The PDK used here is ASAP7 with modified .lib files: the timing, capacitance and power values were changed, while the .lef, .gds and wire RC files are unchanged. All results below are for the modified .lib, and differ from what the original PDK gives.

**config.mk**
```make
export PLATFORM = asap7
export DESIGN_NAME = mmio_uart_tx
export DESIGN_NICKNAME = d
export VERILOG_FILES = /design/src/rtl/mmio_uart_tx.sv
export SDC_FILE = /design/constraint.sdc
export NUM_CORES = 1
export LEC_CHECK = 0
export ABC_AREA = 1
export ABC_CLOCK_PERIOD_IN_PS = 360
export BUFFER_PORTS_ARGS = -buffer_cell BUFx3_ASAP7_75t_R
export CAP_MARGIN = 20
export CORE_MARGIN = 1
export CORE_UTILIZATION = 45
export CORNER = TC
export CTS_BUF_LIST = BUFx4_ASAP7_75t_R BUFx8_ASAP7_75t_R
export DETAILED_ROUTE_END_ITERATION = 16
export PLACE_DENSITY = 0.66
export SYNTH_ARGS = -nofsm -noshare
export SYNTH_HDL_FRONTEND = slang
export SYNTH_SLANG_ARGS = --single-unit
export TC_NLDM_LIB_FILES = /design/modified/asap7sc7p5t_AO_RVT_TT_nldm_211120.lib /design/modified/asap7sc7p5t_INVBUF_RVT_TT_nldm_220122.lib /design/modified/asap7sc7p5t_OA_RVT_TT_nldm_211120.lib /design/modified/asap7sc7p5t_SIMPLE_RVT_TT_nldm_211120.lib /design/modified/asap7sc7p5t_SEQ_RVT_TT_nldm_220123.lib
```
**constraint.sdc**
```tcl
# times in ps, capacitances in fF
create_clock -name clk -period 360 [get_ports clk]
set_input_delay 72 -clock clk [delete_from_list [all_inputs] [get_ports clk]]
set_output_delay 72 -clock clk [all_outputs]
set_load 0.5 [all_outputs]
```
**src/rtl/mmio_uart_tx.sv**
```systemverilog
// Memory-mapped debug UART: snoops CPU stores to MMIO_ADDR, queues the low byte in a
// FIFO and drains it as 8N1 frames. The CPU is never stalled; overflowing stores are counted.
module mmio_uart_tx #(
    parameter logic [31:0] MMIO_ADDR    = 32'h0000_7F00,
    parameter int          CLKS_PER_BIT = 16,
    parameter int          FIFO_DEPTH   = 8
) (
    input  logic                         clk,
    input  logic                         reset,
    input  logic                         MemWrite,
    input  logic [31:0]                  mem_addr,
    input  logic [31:0]                  wdata,
    output logic                         tx,
    output logic                         busy,
    output logic                         fifo_full,
    output logic                         fifo_empty,
    output logic [$clog2(FIFO_DEPTH):0]  fifo_count,
    output logic [7:0]                   drop_cnt,
    output logic                         tx_done
);

    localparam int              AW        = $clog2(FIFO_DEPTH);
    localparam int              BCW       = (CLKS_PER_BIT > 1) ? $clog2(CLKS_PER_BIT) : 1;
    localparam logic [BCW-1:0]  BC_LAST   = BCW'(CLKS_PER_BIT - 1);
    localparam logic [BCW-1:0]  BC_ONE    = BCW'(1);
    localparam logic [BCW-1:0]  BC_ZERO   = BCW'(0);
    localparam logic [AW:0]     DEPTH_CNT = (AW + 1)'(FIFO_DEPTH);
    localparam logic [AW:0]     CNT_ONE   = (AW + 1)'(1);
    localparam logic [AW:0]     CNT_ZERO  = (AW + 1)'(0);
    localparam logic [AW-1:0]   PTR_ONE   = AW'(1);
    localparam logic [AW-1:0]   PTR_ZERO  = AW'(0);

    typedef enum logic [1:0] {
        IDLE  = 2'd0,
        START = 2'd1,
        DATA  = 2'd2,
        STOP  = 2'd3
    } state_t;

    state_t          state_r, state_n_s;
    logic [BCW-1:0]  bc_r, bc_n_s;
    logic [2:0]      bit_idx_r, bit_idx_n_s;
    logic [7:0]      shift_r, shift_n_s;
    logic            tx_r, tx_n_s;
    logic            tx_done_r, tx_done_n_s;
    logic            busy_r;
    logic [7:0]      fifo_mem_r [FIFO_DEPTH];
    logic [AW-1:0]   wr_ptr_r, rd_ptr_r;
    logic [AW:0]     count_r, count_n_s;
    logic            full_r, empty_r;
    logic [7:0]      drop_cnt_r;
    logic            hit_s, pop_s, push_s, bc_last_s;
    logic            unused_wdata_s;

    assign unused_wdata_s = ^wdata[31:8];

    // A store to a full FIFO still lands if the transmitter frees a slot in the same cycle.
    assign hit_s     = MemWrite && (mem_addr == MMIO_ADDR);
    assign pop_s     = (state_r == IDLE) && !empty_r;
    assign push_s    = hit_s && (!full_r || pop_s);
    assign bc_last_s = (bc_r == BC_LAST);

    // FIFO occupancy next value
    always_comb begin
        count_n_s = count_r;
        case ({push_s, pop_s})
            2'b10:   count_n_s = count_r + CNT_ONE;
            2'b01:   count_n_s = count_r - CNT_ONE;
            default: count_n_s = count_r;
        endcase
    end

    // UART framing: next state, bit timer, shifter and line level
    always_comb begin
        state_n_s   = state_r;
        bc_n_s      = bc_r;
        bit_idx_n_s = bit_idx_r;
        shift_n_s   = shift_r;
        tx_n_s      = tx_r;
        case (state_r)
            IDLE: begin
                bc_n_s = BC_ZERO;
                if (pop_s) begin
                    state_n_s = START;
                    shift_n_s = fifo_mem_r[rd_ptr_r];
                    tx_n_s    = 1'b0;
                end else begin
                    state_n_s = IDLE;
                    tx_n_s    = 1'b1;
                end
            end
            START: begin
                if (bc_last_s) begin
                    state_n_s   = DATA;
                    bc_n_s      = BC_ZERO;
                    bit_idx_n_s = 3'd0;
                    tx_n_s      = shift_r[0];
                    shift_n_s   = {1'b0, shift_r[7:1]};
                end else begin
                    bc_n_s = bc_r + BC_ONE;
                end
            end
            DATA: begin
                if (bc_last_s) begin
                    bc_n_s = BC_ZERO;
                    if (bit_idx_r == 3'd7) begin
                        state_n_s = STOP;
                        tx_n_s    = 1'b1;
                    end else begin
                        bit_idx_n_s = bit_idx_r + 3'd1;
                        tx_n_s      = shift_r[0];
                        shift_n_s   = {1'b0, shift_r[7:1]};
                    end
                end else begin
                    bc_n_s = bc_r + BC_ONE;
                end
            end
            STOP: begin
                if (bc_last_s) begin
                    state_n_s = IDLE;
                    bc_n_s    = BC_ZERO;
                    tx_n_s    = 1'b1;
                end else begin
                    bc_n_s = bc_r + BC_ONE;
                end
            end
            default: begin
                state_n_s = IDLE;
                bc_n_s    = BC_ZERO;
                tx_n_s    = 1'b1;
            end
        endcase
        // Registered so that the pulse coincides with the final STOP cycle.
        tx_done_n_s = (state_n_s == STOP) && (bc_n_s == BC_LAST);
    end

    // FSM, FIFO control and drop counter registers
    always_ff @(posedge clk) begin
        if (reset) begin
            state_r    <= IDLE;
            bc_r       <= BC_ZERO;
            bit_idx_r  <= 3'd0;
            shift_r    <= 8'h00;
            tx_r       <= 1'b1;
            tx_done_r  <= 1'b0;
            busy_r     <= 1'b0;
            wr_ptr_r   <= PTR_ZERO;
            rd_ptr_r   <= PTR_ZERO;
            count_r    <= CNT_ZERO;
            full_r     <= 1'b0;
            empty_r    <= 1'b1;
            drop_cnt_r <= 8'h00;
        end else begin
            state_r   <= state_n_s;
            bc_r      <= bc_n_s;
            bit_idx_r <= bit_idx_n_s;
            shift_r   <= shift_n_s;
            tx_r      <= tx_n_s;
            tx_done_r <= tx_done_n_s;
            busy_r    <= (state_n_s != IDLE);
            count_r   <= count_n_s;
            full_r    <= (count_n_s == DEPTH_CNT);
            empty_r   <= (count_n_s == CNT_ZERO);
            if (push_s) begin
                wr_ptr_r <= wr_ptr_r + PTR_ONE;
            end
            if (pop_s) begin
                rd_ptr_r <= rd_ptr_r + PTR_ONE;
            end
            if (hit_s && !push_s && (drop_cnt_r != 8'hFF)) begin
                drop_cnt_r <= drop_cnt_r + 8'd1;
            end
        end
    end

    // FIFO storage; contents need no reset because the pointers define validity
    always_ff @(posedge clk) begin
        if (!reset && push_s) begin
            fifo_mem_r[wr_ptr_r] <= wdata[7:0];
        end
    end

    assign tx         = tx_r;
    assign busy       = busy_r;
    assign fifo_full  = full_r;
    assign fifo_empty = empty_r;
    assign fifo_count = count_r;
    assign drop_cnt   = drop_cnt_r;
    assign tx_done    = tx_done_r;

endmodule

```
**asap7_excerpts/config.mk**
```make
# From asap7/config.mk (excerpt)
# The design's config.mk overrides what is set with ?=.
export DONT_USE_CELLS          = *x1p*_ASAP7* *xp*_ASAP7*
export DONT_USE_CELLS          += SDF* ICG*
export MIN_ROUTING_LAYER       ?= M2
export MIN_CLK_ROUTING_LAYER   ?= M4
export MAX_ROUTING_LAYER       ?= M7
```
**asap7_excerpts/tech.lef**
```lef
# From asap7/lef/asap7_tech_1x_201209.lef (excerpt)
LAYER M1
  TYPE ROUTING ;
  DIRECTION VERTICAL ;
  PITCH 0.036 ;
  WIDTH 0.018 ;
END M1
LAYER M2
  TYPE ROUTING ;
  DIRECTION HORIZONTAL ;
  WIDTH 0.018 ;
  PITCH 0.045 0.036 ;
END M2
LAYER M3
  TYPE ROUTING ;
  DIRECTION VERTICAL ;
  PITCH 0.036 ;
  WIDTH 0.018 ;
END M3
LAYER M4
  TYPE ROUTING ;
  DIRECTION HORIZONTAL ;
  PITCH 0.048 ;
  WIDTH 0.024 ;
END M4
LAYER M5
  TYPE ROUTING ;
  DIRECTION VERTICAL ;
  PITCH 0.048 ;
  WIDTH 0.024 ;
END M5
LAYER M6
  TYPE ROUTING ;
  DIRECTION HORIZONTAL ;
  PITCH 0.064 ;
  WIDTH 0.032 ;
END M6
LAYER M7
  TYPE ROUTING ;
  DIRECTION VERTICAL ;
  PITCH 0.064 ;
  WIDTH 0.032 ;
  TYPE ROUTING ;
  DIRECTION VERTICAL ;
END M7
# From asap7/lef/asap7sc7p5t_28_R_1x_220121a.lef (excerpt)
SITE asap7sc7p5t
  CLASS CORE ;
  SIZE 0.054 BY 0.270 ;
END asap7sc7p5t
```
**asap7_excerpts/setRC.tcl**
```tcl
# From asap7/setRC.tcl (excerpt)
# Resistance in kohm and capacitance in fF, per um of wire. Final timing uses extracted values instead.
set_layer_rc -layer M2 -resistance 4.62311E-02 -capacitance 1.84542E-01
set_layer_rc -layer M3 -resistance 3.63251E-02 -capacitance 1.53955E-01
set_layer_rc -layer M4 -resistance 2.03083E-02 -capacitance 1.89434E-01
set_layer_rc -layer M5 -resistance 1.93005E-02 -capacitance 1.71593E-01
set_layer_rc -layer M6 -resistance 1.18619E-02 -capacitance 1.76146E-01
set_layer_rc -layer M7 -resistance 1.25311E-02 -capacitance 1.47030E-01
set_wire_rc -signal -resistance 3.23151E-02 -capacitance 1.73323E-01
set_wire_rc -clock -resistance 5.13971E-02 -capacitance 1.44549E-01
```
**asap7_excerpts/modified/cells.lib**
```liberty
/* Modified .lib (not the original ASAP7 values) */
/* Excerpt of the modified library that the flow read. It holds, for a selection of cell families,
   the type with the most total area after synthesis of run 1. Some cells of the worst setup path
   after synthesis of run 1 are included. Some of that path's arcs have their delay table, with only
   the index points near the path's slews and loads. Of an arc's conditions, only those that set its
   delay on the path are kept. The other tables are samples, cut to their first index points. All
   files have the units and conditions of the first. Everything else is left out. */
/* /design/modified/asap7sc7p5t_AO_RVT_TT_nldm_211120.lib (modified) */
library (asap7sc7p5t_AO_RVT_TT_nldm_211120) {
  delay_model : table_lookup;
  capacitive_load_unit (1,ff);
  leakage_power_unit : "1pW";
  time_unit : "1ps";
  voltage_unit : "1V";
  nom_voltage : 0.7;
  lu_table_template (delay_template_7x7_x1) {
    variable_1 : input_net_transition;
    variable_2 : total_output_net_capacitance;
  }
  power_lut_template (power_template_7x7_x1) {
    variable_1 : input_transition_time;
    variable_2 : total_output_net_capacitance;
  }
  cell (AO21x1_ASAP7_75t_R) {
    area : 0.08748;
    leakage_power () {
      value : 276.639;
    }
    pin (Y) {
      direction : output;
      function : "(A1 * A2) + (B)";
      timing () {
        related_pin : "A1";
        timing_sense : positive_unate;
        timing_type : combinational;
        cell_rise (delay_template_7x7_x1) {
          index_1 ("5, 10");
          index_2 ("0.72, 1.44");
          values ( \
            "15.9871, 19.1249", \
            "17.0494, 20.1857" \
          );
        }
      }
      internal_power () {
        related_pin : "B";
        when : "(!A1 * !A2)";
        rise_power (power_template_7x7_x1) {
          index_1 ("5, 10, 20");
          index_2 ("0.72, 1.44");
          values ( \
            "0.068729, 0.0714857", \
            "0.0659002, 0.0685012", \
            "0.0631285, 0.0653206" \
          );
        }
      }
    }
    pin (A1) {
      direction : input;
      capacitance : 0.628308;
    }
    pin (A2) {
      direction : input;
      capacitance : 0.644123;
    }
    pin (B) {
      direction : input;
      capacitance : 0.644933;
    }
  }
}
/* /design/modified/asap7sc7p5t_INVBUF_RVT_TT_nldm_220122.lib (modified) */
library (asap7sc7p5t_INVBUF_RVT_TT_nldm_211120) {
  lu_table_template (delay_template_7x7_x1) {
    variable_1 : input_net_transition;
    variable_2 : total_output_net_capacitance;
  }
  cell (BUFx2_ASAP7_75t_R) {
    area : 0.0729;
    leakage_power () {
      value : 263.302;
    }
    pin (Y) {
      direction : output;
      function : "A";
      timing () {
        related_pin : "A";
        timing_sense : positive_unate;
        timing_type : combinational;
        cell_rise (delay_template_7x7_x1) {
          index_1 ("5, 10, 20");
          index_2 ("1.44, 2.88, 5.76");
          values ( \
            "14.3968, 17.2155, 22.2949", \
            "15.9081, 18.6676, 23.84", \
            "18.6545, 21.4326, 26.4895" \
          );
        }
      }
    }
    pin (A) {
      direction : input;
      capacitance : 0.470166;
    }
  }
  cell (INVx1_ASAP7_75t_R) {
    area : 0.04374;
    leakage_power () {
      value : 113.573;
    }
    pin (Y) {
      direction : output;
      function : "!A";
      timing () {
        related_pin : "A";
        timing_sense : negative_unate;
        timing_type : combinational;
        cell_rise (delay_template_7x7_x1) {
          index_1 ("5, 10, 20");
          index_2 ("0.72, 1.44");
          values ( \
            "6.14736, 8.75871", \
            "7.74243, 10.3382", \
            "10.3179, 13.5891" \
          );
        }
      }
    }
    pin (A) {
      direction : input;
      capacitance : 0.526939;
    }
  }
}
/* /design/modified/asap7sc7p5t_OA_RVT_TT_nldm_211120.lib (modified) */
library (asap7sc7p5t_OA_RVT_TT_nldm_211120) {
  lu_table_template (delay_template_7x7_x1) {
    variable_1 : input_net_transition;
    variable_2 : total_output_net_capacitance;
  }
  cell (OAI21x1_ASAP7_75t_R) {
    area : 0.11664;
    leakage_power () {
      value : 326.398;
    }
    pin (Y) {
      direction : output;
      function : "(!A1 * !A2) + (!B)";
      timing () {
        related_pin : "A1";
        timing_sense : negative_unate;
        timing_type : combinational;
        cell_rise (delay_template_7x7_x1) {
          index_1 ("5, 10, 20");
          index_2 ("0.72, 1.44");
          values ( \
            "8.26528, 10.5451", \
            "9.47888, 11.7816", \
            "11.9962, 14.4184" \
          );
        }
      }
    }
    pin (A1) {
      direction : input;
      capacitance : 1.07903;
    }
    pin (A2) {
      direction : input;
      capacitance : 0.923922;
    }
    pin (B) {
      direction : input;
      capacitance : 1.21317;
    }
  }
}
/* /design/modified/asap7sc7p5t_SIMPLE_RVT_TT_nldm_211120.lib (modified) */
library (asap7sc7p5t_SIMPLE_RVT_TT_nldm_211120) {
  lu_table_template (delay_template_7x7_x1) {
    variable_1 : input_net_transition;
    variable_2 : total_output_net_capacitance;
  }
  power_lut_template (power_template_7x7_x1) {
    variable_1 : input_transition_time;
    variable_2 : total_output_net_capacitance;
  }
  cell (AND4x1_ASAP7_75t_R) {
    area : 0.10206;
    leakage_power () {
      value : 173.2;
    }
    pin (Y) {
      direction : output;
      function : "(A * B * C * D)";
      timing () {
        related_pin : "A";
        timing_sense : positive_unate;
        timing_type : combinational;
        cell_rise (delay_template_7x7_x1) {
          index_1 ("5, 10");
          index_2 ("0.72, 1.44, 2.88");
          values ( \
            "22.1896, 25.6652, 31.5466", \
            "23.1407, 26.646, 32.4841" \
          );
        }
      }
    }
    pin (A) {
      direction : input;
      capacitance : 0.582728;
    }
    pin (B) {
      direction : input;
      capacitance : 0.541471;
    }
    pin (C) {
      direction : input;
      capacitance : 0.538318;
    }
    pin (D) {
      direction : input;
      capacitance : 0.556423;
    }
  }
  cell (FAx1_ASAP7_75t_R) {
    area : 0.20412;
    leakage_power () {
      value : 422.256;
    }
    pin (CON) {
      direction : output;
      function : "(!A * !B) + (!A * !CI) + (!B * !CI)";
      timing () {
        related_pin : "CI";
        timing_sense : negative_unate;
        timing_type : combinational;
        when : "(!A * B)";
        cell_rise (delay_template_7x7_x1) {
          index_1 ("5, 10, 20, 40");
          index_2 ("0.72, 1.44, 2.88");
          values ( \
            "14.0822, 18.5127, 27.1927", \
            "15.2549, 19.667, 28.3542", \
            "17.5486, 22.0269, 30.7023", \
            "22.4069, 27.0438, 35.7232" \
          );
        }
      }
    }
    pin (SN) {
      direction : output;
      function : "(A * B * !CI) + (A * !B * CI) + (!A * B * CI) + (!A * !B * !CI)";
    }
    pin (A) {
      direction : input;
      capacitance : 1.80869;
    }
    pin (B) {
      direction : input;
      capacitance : 1.97674;
    }
    pin (CI) {
      direction : input;
      capacitance : 1.47952;
    }
  }
  cell (NAND2x1_ASAP7_75t_R) {
    area : 0.08748;
    leakage_power () {
      value : 207.105;
    }
    pin (Y) {
      direction : output;
      function : "(!A) + (!B)";
      timing () {
        related_pin : "A";
        timing_sense : negative_unate;
        timing_type : combinational;
        cell_rise (delay_template_7x7_x1) {
          index_1 ("20, 40");
          index_2 ("5.76, 11.52, 23.04");
          values ( \
            "23.0769, 37.6856, 66.7226", \
            "27.9818, 42.4298, 71.6448" \
          );
        }
      }
      internal_power () {
        related_pin : "B";
        rise_power (power_template_7x7_x1) {
          index_1 ("5, 10, 20");
          index_2 ("0.72, 1.44");
          values ( \
            "0.182261, 0.189512", \
            "0.175091, 0.180771", \
            "0.167998, 0.17232" \
          );
        }
      }
    }
    pin (A) {
      direction : input;
      capacitance : 0.802048;
    }
    pin (B) {
      direction : input;
      capacitance : 0.802168;
    }
  }
  cell (NOR2x1_ASAP7_75t_R) {
    area : 0.08748;
    leakage_power () {
      value : 115.709;
    }
    pin (Y) {
      direction : output;
      function : "(!A * !B)";
      timing () {
        related_pin : "B";
        timing_sense : negative_unate;
        timing_type : combinational;
        cell_rise (delay_template_7x7_x1) {
          index_1 ("10, 20");
          index_2 ("0.72, 1.44, 2.88");
          values ( \
            "10.8791, 14.2569, 20.5771", \
            "13.7512, 17.7242, 24.2178" \
          );
        }
      }
    }
    pin (A) {
      direction : input;
      capacitance : 1.04141;
    }
    pin (B) {
      direction : input;
      capacitance : 1.05787;
    }
  }
  cell (OR3x1_ASAP7_75t_R) {
    area : 0.08748;
    leakage_power () {
      value : 254.869;
    }
    pin (Y) {
      direction : output;
      function : "(A) + (B) + (C)";
      timing () {
        related_pin : "A";
        timing_sense : positive_unate;
        timing_type : combinational;
        cell_rise (delay_template_7x7_x1) {
          index_1 ("5, 10, 20");
          index_2 ("0.72, 1.44, 2.88");
          values ( \
            "13.0386, 16.0377, 21.7371", \
            "14.6808, 17.6742, 23.3826", \
            "17.4983, 20.499, 26.2136" \
          );
        }
      }
    }
    pin (A) {
      direction : input;
      capacitance : 0.697981;
    }
    pin (B) {
      direction : input;
      capacitance : 0.652613;
    }
    pin (C) {
      direction : input;
      capacitance : 0.652951;
    }
  }
  cell (XOR2x2_ASAP7_75t_R) {
    area : 0.16038;
    leakage_power () {
      value : 567.129;
    }
    pin (Y) {
      direction : output;
      function : "(A * !B) + (!A * B)";
      timing () {
        related_pin : "B";
        timing_sense : negative_unate;
        timing_type : combinational;
        when : "A";
        cell_fall (delay_template_7x7_x1) {
          index_1 ("10, 20, 40");
          index_2 ("1.44, 2.88");
          values ( \
            "21.3667, 23.6722", \
            "23.0264, 25.3292", \
            "25.5895, 27.8924" \
          );
        }
      }
    }
    pin (A) {
      direction : input;
      capacitance : 0.90242;
    }
    pin (B) {
      direction : input;
      capacitance : 0.95259;
    }
  }
}
/* /design/modified/asap7sc7p5t_SEQ_RVT_TT_nldm_220123.lib (modified) */
library (asap7sc7p5t_SEQ_RVT_TT_nldm_220123) {
  lu_table_template (delay_template_7x7) {
    variable_1 : input_net_transition;
    variable_2 : total_output_net_capacitance;
  }
  power_lut_template (passive_power_template_7x1) {
    variable_1 : input_transition_time;
  }
  cell (DFFHQNx1_ASAP7_75t_R) {
    area : 0.2916;
    leakage_power () {
      value : 526.098;
    }
    pin (QN) {
      direction : output;
      function : "IQN";
      timing () {
        related_pin : "CLK";
        timing_sense : non_unate;
        timing_type : rising_edge;
        cell_fall (delay_template_7x7) {
          index_1 ("5, 10, 20");
          index_2 ("1.44, 2.88, 5.76, 11.52");
          values ( \
            "54.6794, 63.6605, 77.0809, 99.363", \
            "56.5558, 65.5377, 78.9586, 101.235", \
            "60.0906, 69.0706, 82.4948, 104.779" \
          );
        }
      }
    }
    pin (CLK) {
      direction : input;
      capacitance : 0.507968;
      internal_power () {
        when : "(!D * !QN)";
        fall_power (passive_power_template_7x1) {
          index_1 ("5, 10");
          values ( \
            "0.413163, 0.410692" \
          );
        }
      }
    }
    pin (D) {
      direction : input;
      capacitance : 0.59794;
    }
    ff (IQN,IQNN) {
      clocked_on : "CLK";
      next_state : "!D";
    }
  }
}
```
The following results are with the modified .lib, not the original.
# --- Word-level counts from Yosys, hierarchy flattened ---
# Memory sizes are Yosys's and may differ from the RTL's. A register that Yosys moved wholly into a read port is not among the register bits.
# Cells that the tools add are included.
classes:
  n_addsub: 7
  eq_ne: 17
  mux: 28
  n_reduce_logical: 21
ops:
  columns: ["operator", "n"]
  rows:
  - ["equality test 32 x 15 -> 1 bit (second input constant)", 1]
  - ["2-to-1 mux 8 bit", 4]
  - ["one-hot mux 8 bit (3 select lines)", 1]
  - ["one-hot mux 4 bit (2 select lines)", 2]
  - ["2-to-1 mux 3 bit", 5]
  - ["equality test 4 bit (second input constant)", 3]
  - ["inequality test 2 bit (second input constant)", 5]
  - ["adder 3 x 1 -> 3 bit (second input constant)", 3]
  - ["adder 4 x 1 -> 4 bit (second input constant)", 2]
  - ["adder 8 x 1 -> 8 bit (second input constant)", 1]
  - ["equality test 2 bit (second input constant)", 4]
  - ["2-to-1 mux 1 bit", 8]
  - ["2-to-1 mux 2 bit", 4]
  - ["inequality test 8 bit (second input constant)", 1]
  - ["one-hot mux 2 bit (4 select lines)", 1]
  - ["logical AND 1 bit", 7]
  - ["one-hot mux 3 bit (2 select lines)", 1]
  - ["AND reduction 5 bit", 1]
  - ["equality test 2 x 1 -> 1 bit (second input constant)", 2]
  - ["zero test 1 bit", 4]
  - ["zero test 4 bit", 1]
  - ["2-to-1 mux 4 bit", 1]
  - ["one-hot mux 1 bit (4 select lines)", 1]
  - ["AND reduction 4 bit", 1]
  - ["8 further kinds", 9]
totals:
  register_bits: 40
  ramBits: 64
  memories: 1
memory_table:
  columns: ["memory", "depth", "word_bits", "read_ports", "rd_ports_with_merged_regs", "wr", "line", "source"]
  rows:
  - ["fifo_mem_r", 8, 8, 1, 1, 1, "47", "logic [7:0] fifo_mem_r [FIFO_DEPTH];"]

# --- Logic depth before layout (Yosys ltp) ---
# Gate-level depths: netlist of run 1.
depth:
  depth_word: 7
  depth_mapped: 18

# --- Worst setup path before layout of run 1 ---
# No wires, ideal clock.
synth_path:
  kind: "flip-flop to flip-flop"
  start: "register state_r[0]"
  end: "register full_r (netlist: fifo_full)"
  t_arrival_ps: 274.2
  required_ps: 338.0
  slack_ps: 63.8
  path_stages_with_launch: 16
  cell_sequence: "DFFHQNx1 NAND2x2 INVx1 NAND2x2 INVx1 NAND2x1 INVx1 FAx1 XOR2x2 NAND3x1 NAND2x1 NAND2x1 NAND2x1 INVx1 NAND3x1 NOR2x1"
synth_via:
  elab_chain_len: 7
  elab_cells_between_ends: 8
  classes_between: "3 x eq/ne; 1 x mux; 4 x reduce/logical"
synth_lines:
  columns: ["item", "line", "source"]
  rows:
  - ["from (decl)", "40", "state_t state_r, state_n_s;"]
  - ["from (signal assigned)", "154", "state_r <= state_n_s;"]
  - ["zero test 2 bit (*)", "59", "assign pop_s = (state_r == IDLE) && !empty_r;"]
  - ["logical AND 1 bit (*)", "59", null]
  - ["logical OR 1 bit", "60", "assign push_s = hit_s && (!full_r || pop_s);"]
  - ["logical AND 1 bit", "60", null]
  - ["equality test 2 x 1 -> 1 bit or equality test 2 bit (tied branches)", "66", "case ({push_s, pop_s})"]
  - ["one-hot mux 4 bit (2 select lines) (*)", "66", null]
  - ["equality test 4 bit (*)", "162", "full_r <= (count_n_s == DEPTH_CNT);"]
  - ["to (signal assigned)", "162", null]
  - ["to (decl)", "50", "logic full_r, empty_r;"]
# Every way passes the cells marked *; elsewhere a longest branch is shown, timed or not.
# A chain may end at the register's enable or synchronous reset.

# --- Worst setup path after layout of run 1 ---
# Ends and elaborated chain as after synthesis.

# --- Cells and area after synthesis of run 1, for the excerpt's cell types ---
synth_cells_by_type:
  columns: ["lib_cell", "n", "total_area_um2"]
  rows:
  - ["DFFHQNx1", 107, 31.201]
  - ["NAND2x1", 210, 18.371]
  - ["AO21x1", 101, 8.835]
  - ["INVx1", 181, 7.917]
  - ["OAI21x1", 42, 4.899]
  - ["NOR2x1", 14, 1.225]
  - ["OR3x1", 12, 1.050]
  - ["BUFx2", 13, 0.948]
  - ["AND4x1", 9, 0.919]
  - ["XOR2x2", 5, 0.802]
  - ["FAx1", 1, 0.204]
  - ["other types (21)", 117, 14.172]
  - ["all cells", 812, 90.542]

# --- Cell delays on the worst setup path before layout of run 1 ---
# No wires, ideal clock.
synth_launch:
  kind: "flip-flop to flip-flop"
  launch_clock_arrival_ps: 0.0
synth_arcs:
  columns: ["lib_cell", "pins", "edge_in_out", "input_slew_ps", "fanout", "load_cap_fF", "cell_delay_ps", "out_arrival_ps"]
  rows:
  - ["DFFHQNx1", "CLK->QN", "rise->fall", 0.0, 4, 3.81, 66.1, 66.1]
  - ["NAND2x2", "B->Y", "fall->rise", 44.1, 5, 3.59, 16.3, 82.4]
  - ["INVx1", "A->Y", "rise->fall", 18.7, 2, 2.35, 14.3, 96.7]
  - ["NAND2x2", "B->Y", "fall->rise", 17.4, 8, 7.89, 16.7, 113.4]
  - ["INVx1", "A->Y", "rise->fall", 28.4, 5, 4.00, 22.1, 135.5]
  - ["NAND2x1", "A->Y", "fall->rise", 28.3, 7, 5.87, 25.4, 160.9]
  - ["INVx1", "A->Y", "rise->fall", 38.1, 1, 1.48, 15.7, 176.6]
  - ["FAx1", "CI->CON", "fall->rise", 17.1, 1, 0.95, 18.3, 194.9]
  - ["XOR2x2", "B->Y", "rise->fall", 30.1, 2, 1.70, 24.7, 219.6]
  - ["NAND3x1", "C->Y", "fall->rise", 10.0, 1, 0.80, 10.5, 230.1]
  - ["NAND2x1", "B->Y", "rise->fall", 12.7, 1, 0.80, 5.7, 235.8]
  - ["NAND2x1", "B->Y", "fall->rise", 7.9, 1, 0.80, 6.2, 242.1]
  - ["NAND2x1", "B->Y", "rise->fall", 9.0, 2, 1.04, 5.6, 247.7]
  - ["INVx1", "A->Y", "fall->rise", 6.8, 1, 1.05, 7.9, 255.6]
  - ["NAND3x1", "A->Y", "rise->fall", 10.6, 2, 1.98, 7.8, 263.5]
  - ["NOR2x1", "B->Y", "fall->rise", 11.6, 1, 0.60, 10.7, 274.2]
synth_path_end:
  t_arrival_ps: 274.2
  required_ps: 338.0
  slack_ps: 63.8

The following results are with the modified .lib, not the original.
==> out/results.ini, run 1 <==
[synth]
async_flop_share = 0
synth_area_leaders = DFFHQNx1 34%, NAND2x1 20%, AO21x1 9.8%, INVx1 8.7%, OAI21x1 5.4%
syn_area_um2 = 90.54
synth_common_cells = 210 x NAND2x1, 181 x INVx1, 107 x DFFHQNx1
synthesis.nets = 880
syn-mean-instance-area_um2 = 0.1115
ys_ff_latch = 107
synth_top_area_frac = 0.3446
yosysWarnings = 1
seq_area_frac_synth = 0.3446
synthCells = 812
synth_ff_type = DFFHQNx1
synthDistinctLibCells = 32
yosysMostFrequentCell = NAND2x1
synth_area_leader_cell = DFFHQNx1

[timing]
min_period_ps = 318.9
rsz0062_at_grt = no
drv_slew = 0
slew_headroom = 0.5997
fmax_mhz = 3136
timing.final.hold_violations = 0
tightest_slew_ps = 128.1
hold_ws_ps = 23.26
setup-violations-final = 0
finalCritPeriodShare = 0.8858
setup_tns_ps = 0
clock_skew_ps = 4.624

[cts]
cts_buffers = 9
cts_tree = done
h-tree-depth = 3
ctsHoldBuffers = 0
insertion_delay_ps = 56
cts_buffer_depth = 2
root_buffer = BUFx4
cts.repair.resized = 0
clk_pin_slew_ps = 28
cts_setup_buffers = 0
cts.sinks = 107

[global_route]
grt_pass1_wl_um = 2485
grt_pass1_vias = 5520
grt_overflow = 0
grt_max_degree = 31
grt_usage = 0.07273

[setup_path]
crit_arrival_ps = 363
setup.worst_path.start_class = flop
critical_path_class = reg -> reg
crit_required_ps = 404
path_max_fanout = 8
end_kind = flop

[routing]
viasPerCell = 5.927
drt_first_pass_iters = 4
wire_per_inst_um = 1.535
drc = 0
drt-total-wl_um = 1495
ant_nets = 0
drtIter0Drc = 58
dr_total_vias = 5773

[die]
coreArea_um2 = 198.6
die_h_um = 16.18
die_w_um = 16.18
ios = 84
die_area_um2 = 261.9
num_rows = 52
floorplan.initialDensity = 0.4558

[final_layout]
diodes = 0
nets = 934
syn_to_final_growth_pct = 9.001
fin_util = 0.4968
nFillCells = 1134
drive_gt1_frac = 0.1655

[power_and_ir_drop]
p_leak_nw = 199.5
peakVddDrop_v = 0.002936
powerDensity_nw_per_um2 = 7745
total_power_mw = 0.7644

[job]
drv_cap = 0

[placed_design]
dp_hpwl_um = 1117
io_buffers = 59
gp_congestion = 0.5559

[hold_path]
holdCritPathClass = in -> reg

[outcome]
status = finished, final reports clean

[logic make-up (layout without fill, tap and decap cells)]
logic type,after synthesis,in the layout,share of synthesized area
AO/OA/AOI/OAI,154,154,0.1688
XOR/XNOR,5,5,0.008857
adder cells (fa/ha/maj),1,1,0.002254
buffers and inverters,229,287,0.1306
flip-flops,107,107,0.3446
AND/OR/NAND/NOR,316,316,0.3449
[power by group]
part	internal (mW)	switching (mW)
clock	0.0444	0.125
sequential	0.286	0.0198
combinational	0.110	0.178
total	0.441	0.323
[cell type report]
| class | count | area, um^2 | area share |
|---|---|---|---|
| multi-input combinational | 476 | 47.52 | 0.4815 |
| sequential | 107 | 31.20 | 0.3161 |
| inverter | 208 | 9.594 | 0.09721 |
| timing repair buffer | 64 | 5.657 | 0.05732 |
| tap | 104 | 3.033 | 0.03073 |
| clock buffer | 9 | 0.9185 | 0.009307 |
| clock inverter | 6 | 0.7727 | 0.007830 |
[state kept, by name, summed over array words and instances (netlist names), named ones only]
| name | count |
|---|---|
| fifo_empty | 1 |
| wr_ptr_r | 3 |
| fifo_count | 4 |
| fifo_mem_r | 64 |
| shift_r | 8 |
| bit_idx_r | 3 |
| bc_r | 4 |
| drop_cnt | 8 |
| rd_ptr_r | 3 |
| tx_done | 1 |
| state_r | 2 |
| busy | 1 |
| fifo_full | 1 |
| tx | 1 |
[metrics by stage]
step                instances  setup WS, ps  instance area [um^2]
floorplan                 812         63.76                 90.54
global placement          959         40.52                 97.00
detailed placement        959         38.89                 97.00
CTS                       974         39.25                 98.69
global route              974         23.68                 98.69
finish                    974         41.12                 98.69
[layout by cell type (no fill, tap or decap)]
cell type,count
AOI221x1,1
NAND2x2,15
AND5x1,1
INVx3,3
AND2x4,1
DFFHQNx1,107
AO31x2,1
INVx4,3
CKINVDCx8,1
INVx1,181
NAND2x1,210
INVx5,3
INVx2,23
NOR2x1,14
AO221x1,2
OAI21x1,42
XOR2x2,5
AO21x1,101
AND4x1,9
NAND3x1,30
BUFx6f,1
NAND3x2,1
FAx1,1
AOI21x1,7
AND2x2,7
AND3x1,6
BUFx4,9
BUFx3,63
OR4x1,2
OR3x2,1
NOR2x2,1
OR3x1,12
OR2x2,6
[layer usage]
| metal | GRT usage | vias up | wire [um] |
|---|---|---|---|
| M7 | 0 | - | 0 |
| M2 | 0.1763 | 2991 | 660 |
| M1 | - | 2550 | - |
| M5 | 0.02715 | 0 | 73 |
| M4 | 0.01883 | 56 | 78 |
| M6 | 0 | 0 | 0 |
| M3 | 0.1345 | 176 | 682 |
[worst paths after layout]
kind / startpoint / endpoint / slack [ps] / depth (start not counted)
setup reg to reg: state_r[0] / fifo_full / 41 / 15
hold / removal: wdata[1] / fifo_mem_r[6][1] / 23 / 3
setup / recovery: state_r[0] / fifo_full / 41 / 15
hold reg to reg: drop_cnt[3] / drop_cnt[3] / 55 / 1
[critical path, cell delays in order, from the launching register on]
cell,delay [ps]
DFFHQNx1,77
NAND2x2,17
INVx1,15
NAND2x2,19
INVx1,27
NAND2x1,29
INVx1,17
FAx1,19
XOR2x2,25
NAND3x1,11
NAND2x1,6
NAND2x1,6
NAND2x1,6
INVx1,9
NAND3x1,8
NOR2x1,11
Note: power is estimated with default switching activity, not from simulation.
==> run 2, diff against run 1 <==
==> constraint.sdc (replaced) <==
# times in ps, capacitances in fF
create_clock -name clk -period 360 [get_ports clk]
set_input_delay 36 -clock clk [delete_from_list [all_inputs] [get_ports clk]]
set_output_delay 36 -clock clk [all_outputs]
set_load 0.5 [all_outputs]
The following results are with the modified .lib, not the original.
==> run 2 against run 1 <==
- clock skew up 0.38 ps
- sequential share of layout area fell by 0.65 points
- register-to-register slack improved by 3 ps
- design area increased by 2.1%
- hold slack got worse by 20 ps
- setup slack better by 2.6 ps
- sequential power barely moved
- cell count increased by 2.0%
- highest routed layer unchanged
- wire length increased by 2.5%
==> out/results.ini, run 2 (synthesis gave the netlist of run 1 again) <==
[placed_design]
dp_hpwl_um = 1107  ; was 1117 um
dpl_worst_slack_ps = 41.96  ; was 38.89 ps
gp_congestion = 0.5459  ; was 0.5559
place_inst = 959  ; unchanged
io_buffers = 59  ; unchanged

[global_route]
grt_pass1_vias = 5654  ; was 5520
grt_overflow = 0  ; unchanged
grt_max_degree = 31  ; unchanged
grt_pass1_wl_um = 2526  ; was 2485 um
grt_usage = 0.07406  ; was 0.07273

[setup_path]
rrSetupSlack_ps = 44  ; was 41 ps
critical_path_class = reg -> reg  ; unchanged
end_kind = flop  ; unchanged
crit_required_ps = 404  ; about the same
reg2reg_depth = 15  ; unchanged
r2r-start = state_r[0]  ; unchanged
crit_arrival_ps = 360  ; was 363 ps
setup.worst_path.start_class = flop  ; unchanged
r2r_end = fifo_full  ; unchanged
path_max_fanout = 8  ; unchanged

[power_and_ir_drop]
powerDensity_nw_per_um2 = 7777  ; was 7745 nW/um^2
power_frac_seq = 0.389  ; was 0.401
switching_share = 0.4291  ; was 0.4230
total_power_mw = 0.7837  ; was 0.7644 mW
power.switching_mw = 0.3363  ; was 0.3233 mW
pwr-share-comb = 0.371  ; was 0.377
peakVddDrop_v = 0.003120  ; was 0.002936 V
p_leak_nw = 202.5  ; was 199.5 nW
clock_power_share = 0.239  ; was 0.222
internal_power_mw = 0.4472  ; was 0.4408 mW

[die]
die_h_um = 16.18  ; unchanged
floorplan.initialDensity = 0.4558  ; unchanged
ios = 84  ; unchanged
die_w_um = 16.18  ; unchanged
coreArea_um2 = 198.6  ; unchanged
die_area_um2 = 261.9  ; unchanged
num_rows = 52  ; unchanged

[cts]
cts_buffer_depth = 2  ; unchanged
insertion_delay_ps = 58  ; was 56 ps
clk_pin_slew_ps = 28  ; about the same
cts.sinks = 107  ; unchanged
h-tree-depth = 3  ; unchanged
root_buffer = BUFx4  ; unchanged
cts_tree = done  ; unchanged
cts.repair.resized = 0  ; unchanged
cts_buffers = 9  ; unchanged

[routing]
drt-total-wl_um = 1532  ; was 1495 um
wire_per_inst_um = 1.543  ; was 1.535 um
dr_total_vias = 5911  ; was 5773
ant_nets = 0  ; unchanged
viasPerCell = 5.953  ; was 5.927
drtIter0Drc = 49  ; was 58
drt_first_pass_iters = 4  ; unchanged
drc = 0  ; unchanged

[final_layout]
fin_util = 0.5073  ; was 0.4968
drive_gt1_frac = 0.1822  ; was 0.1655
largest_reg_flops = 64  ; unchanged
nFillCells = 1104  ; was 1134
top_register = fifo_mem_r  ; unchanged
final_common_cell = NAND2x1  ; unchanged
final_cell_mix = 210 x NAND2x1, 182 x INVx1, 107 x DFFHQNx1, 101 x AO21x1, 64 x BUFx3  ; was 210 x NAND2x1, 181 x INVx1, 107 x DFFHQNx1, 101 x AO21x1, 63 x BUFx3
fin_cells = 993  ; was 974
diodes = 0  ; unchanged
nets = 952  ; was 934
syn_to_final_growth_pct = 11.30  ; was 9.001%

[timing]
timing.final.hold_violations = 0  ; unchanged
setup-violations-final = 0  ; unchanged
tightest_slew_ps = 94.21  ; was 128.1 ps
setup_tns_ps = 0  ; unchanged
drv_slew = 0  ; unchanged
min_period_ps = 316.3  ; was 318.9 ps
fmax_mhz = 3162  ; was 3136 MHz
rsz0062_at_grt = no  ; unchanged
finalCritPeriodShare = 0.8786  ; was 0.8858
clock_skew_ps = 5.001  ; was 4.624 ps
final.setup.worst_slack_ps = 43.70  ; was 41.12 ps
slew_headroom = 0.7056  ; was 0.5997

[hold_path]
min_from = reset  ; was wdata[1]
holdCritPathClass = in -> reg  ; unchanged
min_path_cells = 2  ; was 3
holdPathEnd = drop_cnt[6]  ; was fifo_mem_r[6][1]

[outcome]
status = finished, final reports clean  ; unchanged

[job]
drv_cap = 0  ; unchanged

[run 2: cell types whose count changed in the layout (fill, tap and decap cells not counted), sizes merged]
cell,delta
INV,-2
BUF,+18
CKINVDC,+3
[run 2: what timing repair did]
item                                   CTS  global route
setup endpoints to repair                0             0
hold buffers                            18             0
setup buffers                            0             0
endpoints found under the hold margin   32             0
[run 2: how the worst max path moves through the flow]
stage	from	to	slack (ps)	cells after the start
2_1_floorplan	state_r[0]	fifo_full	64	15
3_3_place_gp	state_r[0]	fifo_full	45	15
5_1_grt	state_r[0]	fifo_full	27	15
3_5_place_dp	state_r[0]	fifo_full	42	15
6_report	state_r[0]	fifo_full	44	15
4_1_cts	state_r[0]	fifo_full	42	15
[run 2: per-layer routing]
layer,GRT usage,routed length [um],vias up
M7,0,0,-
M6,0,0,0
M5,0.02203,59,0
M4,0.01898,86,52
M3,0.1421,707,195
M2,0.1787,678,3077
M1,-,-,2587
[run 2: area by class of cell]
class                   instances  area, um^2  area share
well taps                     104       3.033     0.03009
multi-input cells             476       47.52      0.4715
clock buffers                   9      0.9185    0.009115
inverters                     208       9.594     0.09520
repair buffers                 82       6.911     0.06858
flip-flops and latches        107       31.20      0.3096
clock inverters                 7       1.604     0.01591
[run 2: per-stage QoR]
stage | instance area [um^2] | hold slack, ps
3_3_place_gp | 96.94 | 52.37
3_5_place_dp | 96.94 | 52.51
6_report | 100.8 | 3.208
2_1_floorplan | 90.54 | 34.42
4_1_cts | 100.8 | 1.495
5_1_grt | 100.8 | 0.9956
[run 2: power groups by stage]
| stage | sequential, mW | clock [mW] | combinational [mW] |
|---|---|---|---|
| 6_report | 0.305 | 0.187 | 0.291 |
| 5_1_grt | 0.307 | 0.201 | 0.311 |
| 4_1_cts | 0.305 | 0.191 | 0.293 |
| 3_5_place_dp | 0.317 | 0 | 0.290 |
| 3_3_place_gp | 0.317 | 0 | 0.289 |
| 2_1_floorplan | 0.315 | 0 | 0.244 |
[run 2: worst max-delay path, cell delays in order (launching register included)]
cell	delay, ps
DFFHQNx1	77
NAND2x2	17
INVx1	15
NAND2x2	19
INVx1	25
NAND2x1	29
INVx1	17
FAx1	19
XOR2x2	25
NAND3x1	11
NAND2x1	6
NAND2x1	7
NAND2x1	6
INVx1	8
NAND3x1	9
NOR2x1	12
==> run 3, diff against run 2 <==
ABC_AREA = unset   (was 1)
PLACE_DENSITY = 0.67   (was 0.66)
The following results are with the modified .lib, not the original.
==> run 3 against run 2 <==
- clock skew decreased by 0.73 ps
- total power decreased by 8.2%
- sequential power about the same
- first-iteration DRC count increased by 82%
- clock power decreased by 6%
- hold slack improved by 0.43 ps
- wire length decreased by 8.2%
- die area decreased by 14%
- critical path type unchanged
- critical endpoint is now shift_r[5]
- highest routed layer unchanged
==> out/results.ini, run 3 <==
[timing]
setup_tns_ps = 0  ; unchanged
timing.final.hold_violations = 0  ; unchanged
drv_slew = 0  ; unchanged
setup-violations-final = 0  ; unchanged
min_period_ps = 310.7  ; was 316.3 ps
finalCritPeriodShare = 0.8632  ; was 0.8786
slew_headroom = 0.7179  ; was 0.7056
fmax_mhz = 3218  ; was 3162 MHz
tightest_slew_ps = 90.28  ; was 94.21 ps
rsz0062_at_grt = no  ; unchanged
clock_skew_ps = 4.275  ; was 5.001 ps

[global_route]
grt_usage = 0.07835  ; was 0.07406
grt_pass1_wl_um = 2286  ; was 2526 um
grt_max_degree = 34  ; was 31
grt_pass1_vias = 4868  ; was 5654
grt_overflow = 0  ; unchanged

[placed_design]
dp_hpwl_um = 973.6  ; was 1107 um
io_buffers = 59  ; unchanged
dpl_cell_area_um2 = 82.81  ; was 96.94 um^2
gp_congestion = 0.5648  ; was 0.5459
place_inst = 727  ; was 959

[synth]
synth_ff_type = DFFHQNx1  ; unchanged
syn_area_um2 = 76.47  ; was 90.54 um^2
synthCells = 597  ; was 812
yosysWarnings = 1  ; unchanged
syn-mean-instance-area_um2 = 0.1281  ; was 0.1115 um^2
synthAdderAreaFrac = 0.002669  ; was 0.002254
yosysMostFrequentCell = DFFHQNx1  ; was NAND2x1
synth_xor_area_frac = 0.02574  ; was 0.008857
synth_area_leader_cell = DFFHQNx1  ; unchanged
ys_ff_latch = 107  ; unchanged
synth_top_area_frac = 0.4080  ; was 0.3446
seq_area_frac_synth = 0.4080  ; was 0.3446
synthSimpleGateAreaFrac = 0.2713  ; was 0.3449
synth_compound_area_frac = 0.2215  ; was 0.1688
synthesis.nets = 665  ; was 880
synthDistinctLibCells = 37  ; was 32
synth_comb_area_leader = simple AND/OR/NAND/NOR gates  ; unchanged
async_flop_share = 0  ; unchanged
synth_common_cells = 107 x DFFHQNx1, 75 x NAND2x1, 65 x OA21x2  ; was 210 x NAND2x1, 181 x INVx1, 107 x DFFHQNx1
synth_area_leaders = DFFHQNx1 41%, OA21x2 8.7%, NAND2x1 8.6%, AO21x1 5.3%, AND2x2 4.5%  ; was DFFHQNx1 34%, NAND2x1 20%, AO21x1 9.8%, INVx1 8.7%, OAI21x1 5.4%

[power_and_ir_drop]
powerDensity_nw_per_um2 = 8445  ; was 7777 nW/um^2
clock_power_share = 0.244  ; was 0.239
internal_power_mw = 0.4350  ; was 0.4472 mW
switching_share = 0.3954  ; was 0.4291
power.switching_mw = 0.2847  ; was 0.3363 mW
pwr-share-comb = 0.328  ; was 0.371
peakVddDrop_v = 0.002453  ; was 0.003120 V
total_power_mw = 0.7198  ; was 0.7837 mW
power_frac_seq = 0.427  ; was 0.389
p_leak_nw = 188.5  ; was 202.5 nW

[final_layout]
nFillCells = 821  ; was 1104
drive_gt1_frac = 0.3973  ; was 0.1822
nets = 720  ; was 952
final_cell_mix = 107 x DFFHQNx1, 78 x BUFx3, 75 x NAND2x1, 65 x OA21x2, 47 x INVx1  ; was 210 x NAND2x1, 182 x INVx1, 107 x DFFHQNx1, 101 x AO21x1, 64 x BUFx3
syn_to_final_growth_pct = 11.46  ; was 11.30%
regArea_um2 = 31.20  ; unchanged
final_design_area_no_fill_um2 = 85.23  ; was 100.8 um^2
fin_cells = 751  ; was 993
largest_reg_flops = 64  ; unchanged
top_register = fifo_mem_r  ; unchanged
diodes = 0  ; unchanged
final_common_cell = DFFHQNx1  ; was NAND2x1
multi_input_area_um2 = 39.86  ; was 47.52 um^2

[die]
die_w_um = 15.04  ; was 16.18 um
num_rows = 47  ; was 52
die_area_um2 = 226.1  ; was 261.9 um^2
ios = 84  ; unchanged
die_h_um = 15.04  ; was 16.18 um
coreArea_um2 = 164.5  ; was 198.6 um^2
floorplan.initialDensity = 0.4650  ; was 0.4558

[routing]
drt_first_pass_iters = 4  ; unchanged
drtIter0Drc = 89  ; was 49
drt-total-wl_um = 1406  ; was 1532 um
viasPerCell = 6.944  ; was 5.953
dr_total_vias = 5215  ; was 5911
dr_wl_m4_um = 101  ; was 86 um
routedLengthm2_um = 595  ; was 678 um
wl_m3_um = 672  ; was 707 um
wire_per_inst_um = 1.872  ; was 1.543 um
ant_nets = 0  ; unchanged
drc = 0  ; unchanged
dr.max_layer_used = M5  ; unchanged

[cts]
root_buffer = BUFx4  ; unchanged
clk_pin_slew_ps = 27  ; was 28 ps
cts.sinks = 107  ; unchanged
cts_buffer_depth = 2  ; unchanged
h-tree-depth = 3  ; unchanged
insertion_delay_ps = 57  ; was 58 ps
cts_tree = done  ; unchanged
cts_buffers = 9  ; unchanged
cts_setup_buffers = 0  ; unchanged

[setup_path]
cpLargestDelayFamily = simple AND/OR/NAND/NOR gates  ; unchanged
critical_path_class = reg -> reg  ; unchanged
cp_num_cells = 7  ; was 15
crit_path_cell_trace = OR3x1 > NOR2x1 > AND3x1 > NOR2x1 > INVx1 > OA211x2 > AOI211x1  ; was NAND2x2 > INVx1 > NAND2x2 > INVx1 > NAND2x1 > INVx1 > FAx1 > XOR2x2 > NAND3x1 > NAND2x1 > NAND2x1 > NAND2x1 > INVx1 > NAND3x1 > NOR2x1
crit_required_ps = 400  ; was 404 ps
crit_arrival_ps = 351  ; was 360 ps
setup.worst_path.start_class = flop  ; unchanged
path_max_fanout = 10  ; was 8
end_kind = flop  ; unchanged
crit_buf_inv = 1  ; was 4
crit_path_frequent_cell = NOR2x1
cp_slowest_stage_delay_ps = 78  ; was 77 ps
reg2reg_depth = 7  ; was 15
cpMaxStageDelayCell = DFFHQNx1  ; unchanged

[job]
drv_cap = 0  ; unchanged

[hold_path]
holdCritPathClass = in -> reg  ; unchanged
min_path_cells = 2  ; unchanged

[outcome]
status = finished, final reports clean  ; unchanged

## run 3: cell count changes after synthesis, sizes merged, moves of 21 or more
cell / change
AND2: +32
AO21: -54
BUF: +21
INV: -159
NAND2: -150
NAND3: -29
OA21: +65
OA211: +24
OAI21: -27
## run 3: power by group through the flow
stage	clock, mW	sequential, mW	combinational, mW
finish	0.176	0.307	0.236
floorplan	0	0.314	0.193
global placement	0	0.318	0.233
detailed placement	0	0.319	0.235
CTS	0.179	0.307	0.237
global route	0.189	0.309	0.249
## run 3: path summary, 6_finish.rpt
| check | end | slack, ps | from |
|---|---|---|---|
| min reg2reg | fifo_mem_r[0][4] | 58 | fifo_mem_r[0][4] |
| max reg2reg | shift_r[5] | 49 | bc_r[0] |
| min | busy | 4 | reset |
| max | shift_r[5] | 49 | bc_r[0] |
## run 3: stage by stage
| step | worst slack [ps] | hold slack, ps | utilization |
|---|---|---|---|
| 6_report | 49.26 | 3.637 | 0.5183 |
| 5_1_grt | 41.82 | 1.222 | 0.5183 |
| 4_1_cts | 54.98 | 2.162 | 0.5183 |
| 3_5_place_dp | 26.82 | 58.91 | 0.5035 |
| 3_3_place_gp | 25.90 | 58.96 | 0.5035 |
| 2_1_floorplan | 44.52 | 57.65 | - |
## run 3: timing repair
action,in CTS,in global routing
hold buffers,8,0
hold endpoints to repair,64,0
resized for setup,0,0
## run 3: area by class of cell
type / count / area share
timing repair buffer: 86 / 0.08690
inverter: 49 / 0.02566
sequential: 107 / 0.3661
clock buffer: 9 / 0.01078
tap: 94 / 0.03216
multi-input combinational: 399 / 0.4677
clock inverter: 7 / 0.01078
## run 3: cells by family (layout without fill, tap and decap cells)
group	after synthesis	after routing
xor+xnor	12	12
flops	107	107
buf+inv	91	151
compound gates	161	161
fa+ha+maj	1	1
simple gates	225	225
## run 3: metal layers
layer,vias to the layer above,global-route usage
M1,2118,-
M3,235,0.1577
M2,2827,0.1797
M4,35,0.02122
M6,0,0
M7,-,0
M5,0,0.02208
